==> src/rtl/line_buffer_scheduler.sv <==
// rtl/line_buffer_scheduler.sv - write/read scheduler for three rotating line buffers feeding a 3x3 window engine
module line_buffer_scheduler #(
   parameter int ROW_LEN  = 96,
   parameter int IMG_ROWS = 100
) (
   input  logic       clk,
   input  logic       rst,
   input  logic       start,
   input  logic       in_valid,
   output logic       in_ready,
   output logic [2:0] wr_en,
   output logic [6:0] wr_addr,
   input  logic       conv_stall,
   output logic       rd_en,
   output logic [6:0] rd_addr,
   output logic [1:0] k,
   output logic       row_done,
   output logic       frame_done,
   output logic       busy
);

   typedef enum logic [2:0] {
      S_IDLE,
      S_FILL,
      S_COMPUTE,
      S_ROW_END,
      S_REFILL,
      S_DONE
   } state_t;

   localparam logic [6:0] LAST_COL = 7'(ROW_LEN - 1);
   localparam logic [6:0] LAST_WIN = 7'(ROW_LEN - 3);
   localparam logic [9:0] ROWS_MAX = 10'(IMG_ROWS);

   state_t     state;
   state_t     state_next;
   logic [1:0] wr_sel;
   logic [9:0] rows_loaded;
   logic       wr_phase;
   logic       transfer;
   logic       row_last;

   function automatic logic [1:0] mod3_inc(input logic [1:0] v);
      return (v == 2'd2) ? 2'd0 : v + 2'd1;
   endfunction

   assign wr_phase = (state == S_FILL) || (state == S_REFILL);
   assign in_ready = wr_phase;
   assign transfer = in_valid & wr_phase;
   assign row_last = (wr_addr == LAST_COL);
   assign rd_en    = (state == S_COMPUTE) && !conv_stall;
   assign wr_en    = transfer ? (3'b001 << wr_sel) : 3'b000;
   assign busy     = (state != S_IDLE);

   always_comb begin
      state_next = state;
      row_done   = 1'b0;
      frame_done = 1'b0;
      case (state)
         S_IDLE: begin
            if (start) state_next = S_FILL;
         end
         S_FILL: begin
            if (transfer && row_last && rows_loaded == 10'd2) state_next = S_COMPUTE;
         end
         S_REFILL: begin
            if (transfer && row_last) state_next = S_COMPUTE;
         end
         S_COMPUTE: begin
            if (rd_en && rd_addr == LAST_WIN) state_next = S_ROW_END;
         end
         S_ROW_END: begin
            row_done   = 1'b1;
            state_next = (rows_loaded == ROWS_MAX) ? S_DONE : S_REFILL;
         end
         S_DONE: begin
            frame_done = 1'b1;
            state_next = S_IDLE;
         end
         default: state_next = S_IDLE;
      endcase
   end

   // The initial fill rotates wr_sel; refills always target the oldest row k and then rotate k.
   always_ff @(posedge clk) begin
      if (rst) begin
         state       <= S_IDLE;
         wr_addr     <= '0;
         rd_addr     <= '0;
         k           <= '0;
         wr_sel      <= '0;
         rows_loaded <= '0;
      end else begin
         state <= state_next;
         case (state)
            S_IDLE: begin
               if (start) begin
                  wr_addr     <= '0;
                  rd_addr     <= '0;
                  k           <= '0;
                  wr_sel      <= '0;
                  rows_loaded <= '0;
               end
            end
            S_FILL, S_REFILL: begin
               if (transfer) begin
                  if (row_last) begin
                     wr_addr     <= '0;
                     rows_loaded <= rows_loaded + 10'd1;
                     if (state == S_FILL) wr_sel <= mod3_inc(wr_sel);
                     else                 k      <= mod3_inc(k);
                  end else begin
                     wr_addr <= wr_addr + 7'd1;
                  end
               end
            end
            S_COMPUTE: begin
               if (rd_en) rd_addr <= (rd_addr == LAST_WIN) ? 7'd0 : rd_addr + 7'd1;
            end
            S_ROW_END: begin
               wr_sel <= k;
            end
            default: ;
         endcase
      end
   end

endmodule

==> config.mk <==
export PLATFORM = ihp-sg13g2
export DESIGN_NAME = line_buffer_scheduler
export DESIGN_NICKNAME = d
export VERILOG_FILES = /design/src/rtl/line_buffer_scheduler.sv
export SDC_FILE = /design/constraint.sdc
export NUM_CORES = 1
export LEC_CHECK = 0
export ABC_AREA = 1
export ABC_CLOCK_PERIOD_IN_PS = 1500
export BUFFER_PORTS_ARGS = -buffer_cell sg13g2_buf_2
export CORE_AREA = 18 18 124 127
export CTS_CLUSTER_SIZE = 5
export DETAILED_ROUTE_END_ITERATION = 10
export DIE_AREA = 0 0 142 145
export PLACE_DENSITY = 0.53
export SYNTH_ARGS = -nofsm -noshare
export SYNTH_HDL_FRONTEND = slang
export SYNTH_SLANG_ARGS = --single-unit
==> constraint.sdc <==
create_clock -name clk -period 1.5 [get_ports clk]
set_clock_uncertainty 0.15 [all_clocks]
set_input_delay 0.225 -clock clk [delete_from_list [all_inputs] [get_ports clk]]
set_output_delay 0.225 -clock clk [all_outputs]
set_load 0.01 [all_outputs]
==> results of run 1 <==
-- path summary, 6_finish.rpt --
kind | cells past startpoint | endpoint | startpoint | slack [ps]
setup / recovery | 6 | in_ready | state[2] | 50
hold / removal | 2 | wr_addr[3] | rst | 40
setup reg to reg | 9 | rows_loaded[8] | state[2] | 80
hold reg to reg | 2 | rows_loaded[2] | rows_loaded[2] | 150
-- cells by family after synthesis --
kind of cell | after synthesis | share of synthesized area, %
flops | 31 | 46.6
compound gates | 37 | 10.5
other cells | 1 | 0.223
buf+inv | 38 | 6.63
simple gates | 139 | 35.6
xor+xnor | 1 | 0.445
-- final cells by class --
type | instances | area, µm² | share of cell area [%]
multi-input combinational | 177 | 1540 | 38.4
sequential | 31 | 1520 | 38.1
timing repair buffer | 42 | 377 | 9.44
tie | 31 | 225 | 5.63
inverter | 36 | 201 | 5.04
clock buffer | 9 | 131 | 3.27
clock inverter | 1 | 5.44 | 0.136
-- critical path, delay by kind of cell (launching register included) --
family                 cells  cell delay (ps)
buffers and inverters      4              470
flip-flops                 1              220
AND/OR/NAND/NOR            2              150
-- state kept, by name, indices dropped and copies added (netlist names) --
| register | cells |
|---|---|
| wr_addr | 7 |
| rows_loaded | 10 |
| k | 2 |
| rd_addr | 7 |
| state | 3 |
| wr_sel | 2 |
-- stage by stage --
stage	hold slack, ps	setup WS [ps]
global placement	129	91.4
detailed placement	137	49.9
finish	35.7	51.2
floorplan	117	181
CTS	27.7	11.8
global route	20.3	-73.4
-- metal layers --
metal	GRT usage, %	up-vias	routed length, µm
Metal3	7.13	23	2760
Metal1	-	948	-
Metal5	0	-	7
Metal2	10.7	721	3300
Metal4	0	2	107
-- what timing repair did --
item | 4_1_cts | 5_1_grt
cloned | 0 | 0
pin swaps | 1 | 0
gates resized for setup | 4 | 3
setup buffers | 2 | 0
endpoints found under the setup margin | 4 | 19
-- report_power, final --
part	switching [mW]	total (mW)	internal, mW
Sequential	0.0587	1.30	1.24
Clock	0.203	0.424	0.221
Combinational	0.519	0.834	0.315
-- cells in the final DEF (no fill, tap or decap), types with 2 or more instances in the layout --
| cell type | instances |
|---|---|
| nor3_2 | 2 |
| nor3_1 | 12 |
| tiehi | 31 |
| buf_2 | 31 |
| nand2b_1 | 7 |
| buf_1 | 10 |
| dfrbpq_2 | 2 |
| o21ai_1 | 11 |
| nor2_1 | 30 |
| nand4_1 | 3 |
| inv_1 | 36 |
| nor2_2 | 4 |
| nor4_1 | 3 |
| nand2_2 | 4 |
| nor2b_1 | 12 |
| a21oi_1 | 23 |
| buf_4 | 9 |
| nand2_1 | 44 |
| dfrbpq_1 | 29 |
| nand3_1 | 15 |
==> results_dict.tcl, run 1 <==
set metrics [dict create \
    p_per_area_nw_per_um2 640 \
    gp_congestion 0.465 \
    post-synth-top-count-cell "nand2_1" \
    hold_violations 0 \
    placementRows 28 \
    hp-class "primary input to flop" \
    cts_max_level 3 \
    fin_area_um2 4000 \
    ys_top_cells_by_count "nand2_1 (47), inv_1 (35), dfrbpq_1 (31), nor2_1 (31), a21oi_1 (24)" \
    vias 1694 \
    cp-end-kind "primary output" \
    cts.path.max_buffers 2 \
    tns_ps 0 \
    netlist.area_leader.share_pct 46.6 \
    fin_crit_sh_pct 96.6 \
    drt_wl_total_um 6180 \
    vias_per_cell 5.18 \
    layout.nets 333 \
    tap_cells 0 \
    cp_slowest_cell "dfrbpq_2" \
    cts-root-buf "buf_4" \
    start_kind "flop" \
    grt_pass1_vias 1738 \
    ir_drop_mv 7.39 \
    synth_flop_cell "dfrbpq_1" \
    synth.cell_area_um2 3260 \
    start_util_pct 29.2 \
    gr-total-overflow 0 \
    cts_hold_buffers 0 \
    hpwl_um 4880 \
    clk_latency_ps 230 \
    port_buffers 28 \
    synth_area_leader_cell "dfrbpq_1" \
    finalNonFillerCells 327 \
    synth_area_leaders "dfrbpq_1 (47%), nand2_1 (10%), nor2_1 (6.9%), a21oi_1 (6.7%), inv_1 (5.8%)" \
    pin_count 29 \
    die_w_um 142 \
    status "finished, final reports clean" \
    core_area_um2 11200 \
    drive_gt1_share_pct 16.8 \
    critical_path_class "flop to primary output" \
    clock-sinks 31 \
    crit_path_max_fanout 7 \
    clk_pin_slew_worst_paths_ps 40 \
    setup_viol 0 \
    max-slew-margin-rel_pct 90.8 \
    synthCells 247 \
    critPathMaxStageDelay_ps 220 \
    wl_per_cell_um 18.9 \
    n_antenna_cell 0 \
    dpl-instance-area_um2 3820 \
    crit_required_ps 1120 \
    dp.cells 315 \
    die_h_um 145 \
    avgSynthCellArea_um2 13.2 \
    die-area_um2 20600 \
    timing.fmax_mhz 690 \
    rsz0062_at_grt "yes" \
    synth.ff_latch_count 31 \
    ys_warn_count 1 \
    cts_buffers 9 \
    worstPathCellList "nor2_2 -> inv_1 -> nand2_2 -> inv_1 -> buf_2 -> buf_2" \
    ys_types 24 \
    final_max_slew_viol_count 0 \
    n_fill_cell 777 \
    grt.total_usage_pct 4.36 \
    first_pass_iters 4 \
    synth-seq-area-share_pct 46.6 \
    cts_tree "done" \
    drc 0 \
    antenna_found_initial 0 \
    drt-initial-drc-count 60 \
    period_needed_ps 1450 \
    arrival_ps 1070 \
    grt_pass1_wl_um 10000 \
    p_total_mw 2.56 \
    grt_max_degree 9 \
    finish.utilization_pct 35.8 \
    p_leak_nw 452 \
    drv_fanout 0 \
    cap_violations 0 \
    areaGrowthSynthToFinish_pct 22.7 \
    worstMarginPinSlew_ps 231 \
    drtAntennaViolNets 0 \
]
Power figures use the tool's default switching activity.
==> run 2, diff against run 1 <==
==> config.mk (replaced) <==
export PLATFORM = ihp-sg13g2
export DESIGN_NAME = line_buffer_scheduler
export DESIGN_NICKNAME = d
export VERILOG_FILES = /design/src/rtl/line_buffer_scheduler.sv
export SDC_FILE = /design/constraint.sdc
export NUM_CORES = 1
export LEC_CHECK = 0
export ABC_CLOCK_PERIOD_IN_PS = 1500
export BUFFER_PORTS_ARGS = -buffer_cell sg13g2_buf_2
export CELL_PAD_IN_SITES_DETAIL_PLACEMENT = 1
export CELL_PAD_IN_SITES_GLOBAL_PLACEMENT = 1
export CORE_AREA = 18 18 127 130
export CTS_CLUSTER_SIZE = 5
export DETAILED_ROUTE_END_ITERATION = 10
export DIE_AREA = 0 0 145 148
export PLACE_DENSITY = 0.62
export SYNTH_ARGS = -nofsm -noshare
export SYNTH_HDL_FRONTEND = slang
export SYNTH_SLANG_ARGS = --single-unit
==> results_dict.tcl, run 2 <==
set metrics [dict create \
    reg.largest.list "rows_loaded (10), rd_addr (7), wr_addr (7)" \
    cp-end-kind "flop" \
    synth.cell_area_um2 3450 \
    fin_crit_sh_pct 95.2 \
    grt_pass1_vias 1900 \
    die_w_um 145 \
    ys_types 31 \
    reg2reg_depth 7 \
    core_area_um2 11900 \
    final_max_slew_viol_count 0 \
    final_cell_mix "buf_2 (31), tiehi (31), dfrbpq_1 (30)" \
    avgSynthCellArea_um2 14.9 \
    antenna_found_initial 0 \
    clk_latency_ps 220 \
    start_util_pct 29.0 \
    areaGrowthSynthToFinish_pct 22.4 \
    drc 0 \
    ys_warn_count 1 \
    gr-total-overflow 0 \
    ir_drop_mv 2.74 \
    clk_pin_slew_worst_paths_ps 40 \
    synth_area_leader_cell "dfrbpq_1" \
    p_leak_nw 464 \
    dp.cells 303 \
    synthCells 231 \
    tap_cells 0 \
    hp-class "primary input to flop" \
    layout.nets 325 \
    drt_wl_total_um 7350 \
    n_antenna_cell 0 \
    regToRegSetupSlack_ps 70 \
    crit_required_ps 1460 \
    crit_path_max_fanout 8 \
    grt.total_usage_pct 5.02 \
    largest_reg_flops 10 \
    drtAntennaViolNets 0 \
    netlist.area_leader.share_pct 44.0 \
    max-slew-margin-rel_pct 87.6 \
    gp_congestion 0.479 \
    grt_pass1_wl_um 12100 \
    max_flop_register "rows_loaded" \
    drv_fanout 0 \
    drive_gt1_share_pct 14.7 \
    clock-sinks 31 \
    finalNonFillerCells 319 \
    worstMarginPinSlew_ps 311 \
    cap_violations 0 \
    critical_path_class "flop to flop" \
    wl_per_cell_um 23.0 \
    die-area_um2 21500 \
    placementRows 29 \
    whs_path_depth 5 \
    vias_per_cell 5.52 \
    period_needed_ps 1430 \
    synth_area_leaders "dfrbpq_1 (44%), nor2_1 (6.3%), mux2_1 (4.7%), a21oi_1 (4.2%), and2_1 (3.4%)" \
    ys_top_cells_by_count "dfrbpq_1 (31), nor2_1 (30), a21oi_1 (16)" \
    start_kind "flop" \
    synth.ff_latch_count 31 \
    grt_max_degree 9 \
    die_h_um 148 \
    drt-initial-drc-count 76 \
    pin_count 29 \
    tns_ps 0 \
    first_pass_iters 4 \
    cts-root-buf "buf_4" \
    timing.fmax_mhz 700 \
    hold_violations 0 \
    hpwl_um 5720 \
    cts_tree "done" \
    synth-seq-area-share_pct 44.0 \
    status "finished, final reports clean" \
    port_buffers 28 \
    post-synth-top-count-cell "dfrbpq_1" \
    rsz0062_at_grt "yes" \
    cts_max_level 3 \
    synth_flop_cell "dfrbpq_1" \
    cts_buffers 9 \
    p_per_area_nw_per_um2 400 \
    arrival_ps 1390 \
    setup_viol 0 \
    vias 1760 \
    cts.path.max_buffers 2 \
]
-- run 2: cell types whose count changed in the layout (fill, tap and decap cells not counted), moves of 5 or more --
cell and change:
inv_1 -20, mux2_1 +9, nor2b_1 -7, nand3_1 -6
xnor2_1 +5, buf_1 +13, a21oi_1 -7, a21o_1 +5
and2_1 +12, nand2_1 -31
-- run 2: cells by family (layout without fill, tap and decap cells) --
| kind of cell | Yosys count | count (layout) | synth area share [%] |
|---|---|---|---|
| other cells | 1 | 31 | 0.210 |
| mux | 9 | 9 | 4.73 |
| compound gates | 37 | 37 | 11.2 |
| buf+inv | 25 | 83 | 5.16 |
| flops | 31 | 31 | 44.0 |
| simple gates | 121 | 121 | 31.8 |
| xor+xnor | 7 | 7 | 2.95 |
-- run 2: routing by layer --
layer	global-route usage (%)	up-vias	routed length (µm)
Metal1	-	966	-
Metal2	13.5	779	4280
Metal3	7.39	15	3000
Metal4	0	0	59
Metal5	0	-	0
-- run 2: through the flow --
step	utilization [%]	hold slack (ps)	cell area [µm²]	worst slack, ps	total power [mW]
floorplan	-	169	3670	61.3	1.23
global placement	33.7	178	4010	92.2	1.27
detailed placement	33.7	180	4010	56.6	1.27
CTS	35.1	3.61	4170	42.1	1.71
global route	35.5	164	4220	-26.4	1.77
finish	35.5	174	4220	72.4	1.69
-- run 2: final cells by class --
type                            count  area, µm²
Clock buffer                        9        131
Multi-Input combinational cell    174       1750
Inverter                           16       92.5
Tie cell                           31        225
Fill cell                         891       7670
Sequential cell                    31       1520
Timing Repair Buffer               57        494
Clock inverter                      1       5.44
-- run 2: path summary, 6_finish.rpt --
| kind | start | endpoint |
|---|---|---|
| max | wr_addr[6] | rows_loaded[7] |
| min | conv_stall | rd_addr[0] |
| max reg2reg | wr_addr[6] | rows_loaded[7] |
| min reg2reg | rd_addr[6] | rd_addr[6] |
-- run 2: timing repair --
action | CTS | global route
hold endpoints to repair | 0 | 1
pin swaps | 1 | 2
setup buffers | 3 | 2
gates resized for setup | 0 | 6
hold buffers | 0 | 1
setup endpoints to repair | 3 | 11
-- run 2: worst max-delay path, stage by stage (launching register included) --
cell and delay [ps]:
dfrbpq_1 230, and2_1 140, nand3_1 110, a221oi_1 200, buf_2 160, buf_1 100
and4_1 160, or2_1 70
-- run 2: power by group --
part	switching [mW]	internal (mW)
clock	0.201	0.221
sequential	0.00553	1.13
combinational	0.0805	0.0501
total	0.287	1.40
==> run 3, diff against run 2 <==
==> config.mk (replaced) <==
export PLATFORM = ihp-sg13g2
export DESIGN_NAME = line_buffer_scheduler
export DESIGN_NICKNAME = d
export VERILOG_FILES = /design/src/rtl/line_buffer_scheduler.sv
export SDC_FILE = /design/constraint.sdc
export NUM_CORES = 1
export LEC_CHECK = 0
export ABC_AREA = 1
export ABC_CLOCK_PERIOD_IN_PS = 1300
export BUFFER_PORTS_ARGS = -buffer_cell sg13g2_buf_2
export CELL_PAD_IN_SITES_DETAIL_PLACEMENT = 1
export CELL_PAD_IN_SITES_GLOBAL_PLACEMENT = 1
export CORE_AREA = 18 18 124 127
export CTS_CLUSTER_SIZE = 5
export DETAILED_ROUTE_END_ITERATION = 10
export DIE_AREA = 0 0 142 145
export PLACE_DENSITY = 0.66
export SYNTH_ARGS = -nofsm -noshare
export SYNTH_HDL_FRONTEND = slang
export SYNTH_SLANG_ARGS = --single-unit
==> constraint.sdc (replaced) <==
create_clock -name clk -period 1.3 [get_ports clk]
set_clock_uncertainty 0.15 [all_clocks]
set_input_delay 0.195 -clock clk [delete_from_list [all_inputs] [get_ports clk]]
set_output_delay 0.195 -clock clk [all_outputs]
set_load 0.01 [all_outputs]
==> results_dict.tcl, run 3 (synthesis results as in run 1) <==
set metrics [dict create \
    clkPwrFrac_pct 15.3 \
    drc 0 \
    wl_per_cell_um 20.4 \
    regArea_um2 1520 \
    die_h_um 145 \
    finish.utilization_pct 42.3 \
    critPathMaxStageDelay_ps 200 \
    max-slew-margin-rel_pct 92.3 \
    drt-metal2-wl_um 4490 \
    crit_path_max_fanout 8 \
    cts_buffers 9 \
    final_cell_mix "buf_1 (47), buf_2 (39), nand2_1 (36)" \
    gp_congestion 0.464 \
    areaGrowthSynthToFinish_pct 45.2 \
    worstPathCellList "nor2_2 -> buf_2 -> o21ai_1 -> nor2_2 -> inv_4 -> nor3_2 -> buf_8 -> nand3_1 -> a21oi_1" \
    vias 1923 \
    whs_ps 25.4 \
    regToRegSetupSlack_ps -70 \
    port_buffers 28 \
    die_w_um 142 \
    gr-total-overflow 0 \
    setup_ws_ps -71.2 \
    reg2reg_from "state[0]" \
    grt_pass1_vias 2048 \
    drt-initial-drc-count 74 \
    share_comb_of_total_power_pct 43.9 \
    crit_start "state[0]" \
    worst_path_most_repeated_cell "nor2_2" \
    period_needed_ps 1370 \
    layout.nets 380 \
    crit_required_ps 1260 \
    crit_end "rows_loaded[6]" \
    seqPwrFrac_pct 40.8 \
    timing.fmax_mhz 729 \
    core_area_um2 11200 \
    grt_pass1_wl_um 12100 \
    crit_buf_inv 3 \
    largest_reg_flops 10 \
    final_common_cell "buf_1" \
    dp.cells 335 \
    hpwl_um 5550 \
    hold_violations 0 \
    drt_wl_total_um 7770 \
    die-area_um2 20600 \
    clock-sinks 31 \
    n_antenna_cell 0 \
    worstMarginPinSlew_ps 193 \
    clk_pin_slew_worst_paths_ps 40 \
    cp_num_cells 9 \
    rsz0062_at_grt "yes" \
    grt.total_usage_pct 5.19 \
    crit_family "simple AND/OR/NAND/NOR gates" \
    vias_per_cell 5.06 \
    violations "negative setup slack" \
    cts.path.max_buffers 2 \
    cts_max_level 3 \
    drive_gt1_share_pct 30.5 \
    intPower_mw 2.50 \
    clk_latency_ps 230 \
    placementRows 28 \
    worstReg2RegEnd "rows_loaded[6]" \
    wl_metal3_um 3060 \
    start_util_pct 29.2 \
    status "finished with violations" \
    drtAntennaViolNets 0 \
    hp-class "primary input to flop" \
    cp_slowest_cell "dfrbpq_2" \
    final_max_slew_viol_count 0 \
    reg.largest.list "rows_loaded (10), rd_addr (7), wr_addr (7)" \
    switchingPower_mw 1.17 \
    tap_cells 0 \
    tns_ps -1050 \
    ir_drop_mv 13.5 \
    cp-end-kind "flop" \
    p_leak_nw 382 \
    arrival_ps 1330 \
    critical_path_class "flop to flop" \
    cap_violations 0 \
    antenna_found_initial 0 \
    reg2reg_depth 9 \
    drv_fanout 0 \
    multi_input_area_um2 1740 \
    switching_share_pct 31.8 \
    fin_crit_sh_pct 105 \
    start_kind "flop" \
    n_fill_cell 859 \
    finalNonFillerCells 380 \
    cts-root-buf "buf_4" \
    first_pass_iters 4 \
    route.metal4.wl_um 221 \
    pin_count 29 \
    p_per_area_nw_per_um2 774 \
    dp_slack_ps -25.2 \
    max_flop_register "rows_loaded" \
    cts_tree "done" \
    grt_max_degree 9 \
    setup_viol 28 \
]
run 3: changes by cell type in the layout (fill, tap and decap cells not counted), sizes merged, moves of 5 or more:
cell | previous run | this run
xnor2 | 6 | 1
nand2 | 14 | 48
nor2b | 6 | 12
buf | 65 | 104
a21o | 5 | 0
and2 | 13 | 1
nand3 | 9 | 15
mux2 | 9 | 0
a21oi | 16 | 24
inv | 17 | 37
run 3: worst min path at each step:
| stage | from | to | slack, ps | cells after the start |
|---|---|---|---|---|
| after floorplan | rows_loaded[2] | rows_loaded[2] | 120 | 2 |
| after detailed placement | rows_loaded[2] | rows_loaded[2] | 140 | 2 |
| after global routing | rst | rows_loaded[0] | 10 | 2 |
| after CTS | rst | rows_loaded[0] | 8 | 2 |
| after global placement | rows_loaded[2] | rows_loaded[2] | 130 | 2 |
| final | rst | rows_loaded[0] | 30 | 2 |
run 3: repair_timing:
action / in CTS / in global routing
hold buffers: 0 / 0
setup endpoints to repair: 21 / 36
gates resized for setup: 24 / 45
pin swaps: 10 / 17
setup buffers: 16 / 17
run 3: layout make-up:
cell class                      instances  area share, %
Sequential cell                        31           32.2
Clock inverter                          1          0.115
Inverter                               36           4.49
Timing Repair Buffer                   89           18.1
Clock buffer                           15           3.68
Multi-Input combinational cell        177           36.7
Tie cell                               31           4.75
run 3: through the flow:
step | power (mW) | instance area (µm²)
2_1_floorplan | 2.13 | 3490
3_3_place_gp | 2.61 | 4010
3_5_place_dp | 2.63 | 4010
4_1_cts | 3.43 | 4430
5_1_grt | 3.90 | 4730
6_report | 3.66 | 4730
run 3: worst register-to-register path: cells and delay by family (launching register included):
kind                   cells  stage delay, ps
AND/OR/NAND/NOR            4             470
buffers and inverters      3             280
flip-flops                 1             200
AO/OA/AOI/OAI              2             160
run 3: power by group through the flow:
| stage | sequential, mW | clock (mW) | combinational [mW] |
|---|---|---|---|
| floorplan | 1.51 | 0 | 0.622 |
| global placement | 1.50 | 0 | 1.11 |
| detailed placement | 1.50 | 0 | 1.13 |
| CTS | 1.49 | 0.582 | 1.36 |
| global route | 1.50 | 0.628 | 1.77 |
| finish | 1.49 | 0.562 | 1.61 |
run 3: layer usage:
metal   GRT usage (%)  share of wire [%]
Metal5              0                  0
Metal4              0                2.8
Metal3           7.93                 39
Metal2           13.4                 58
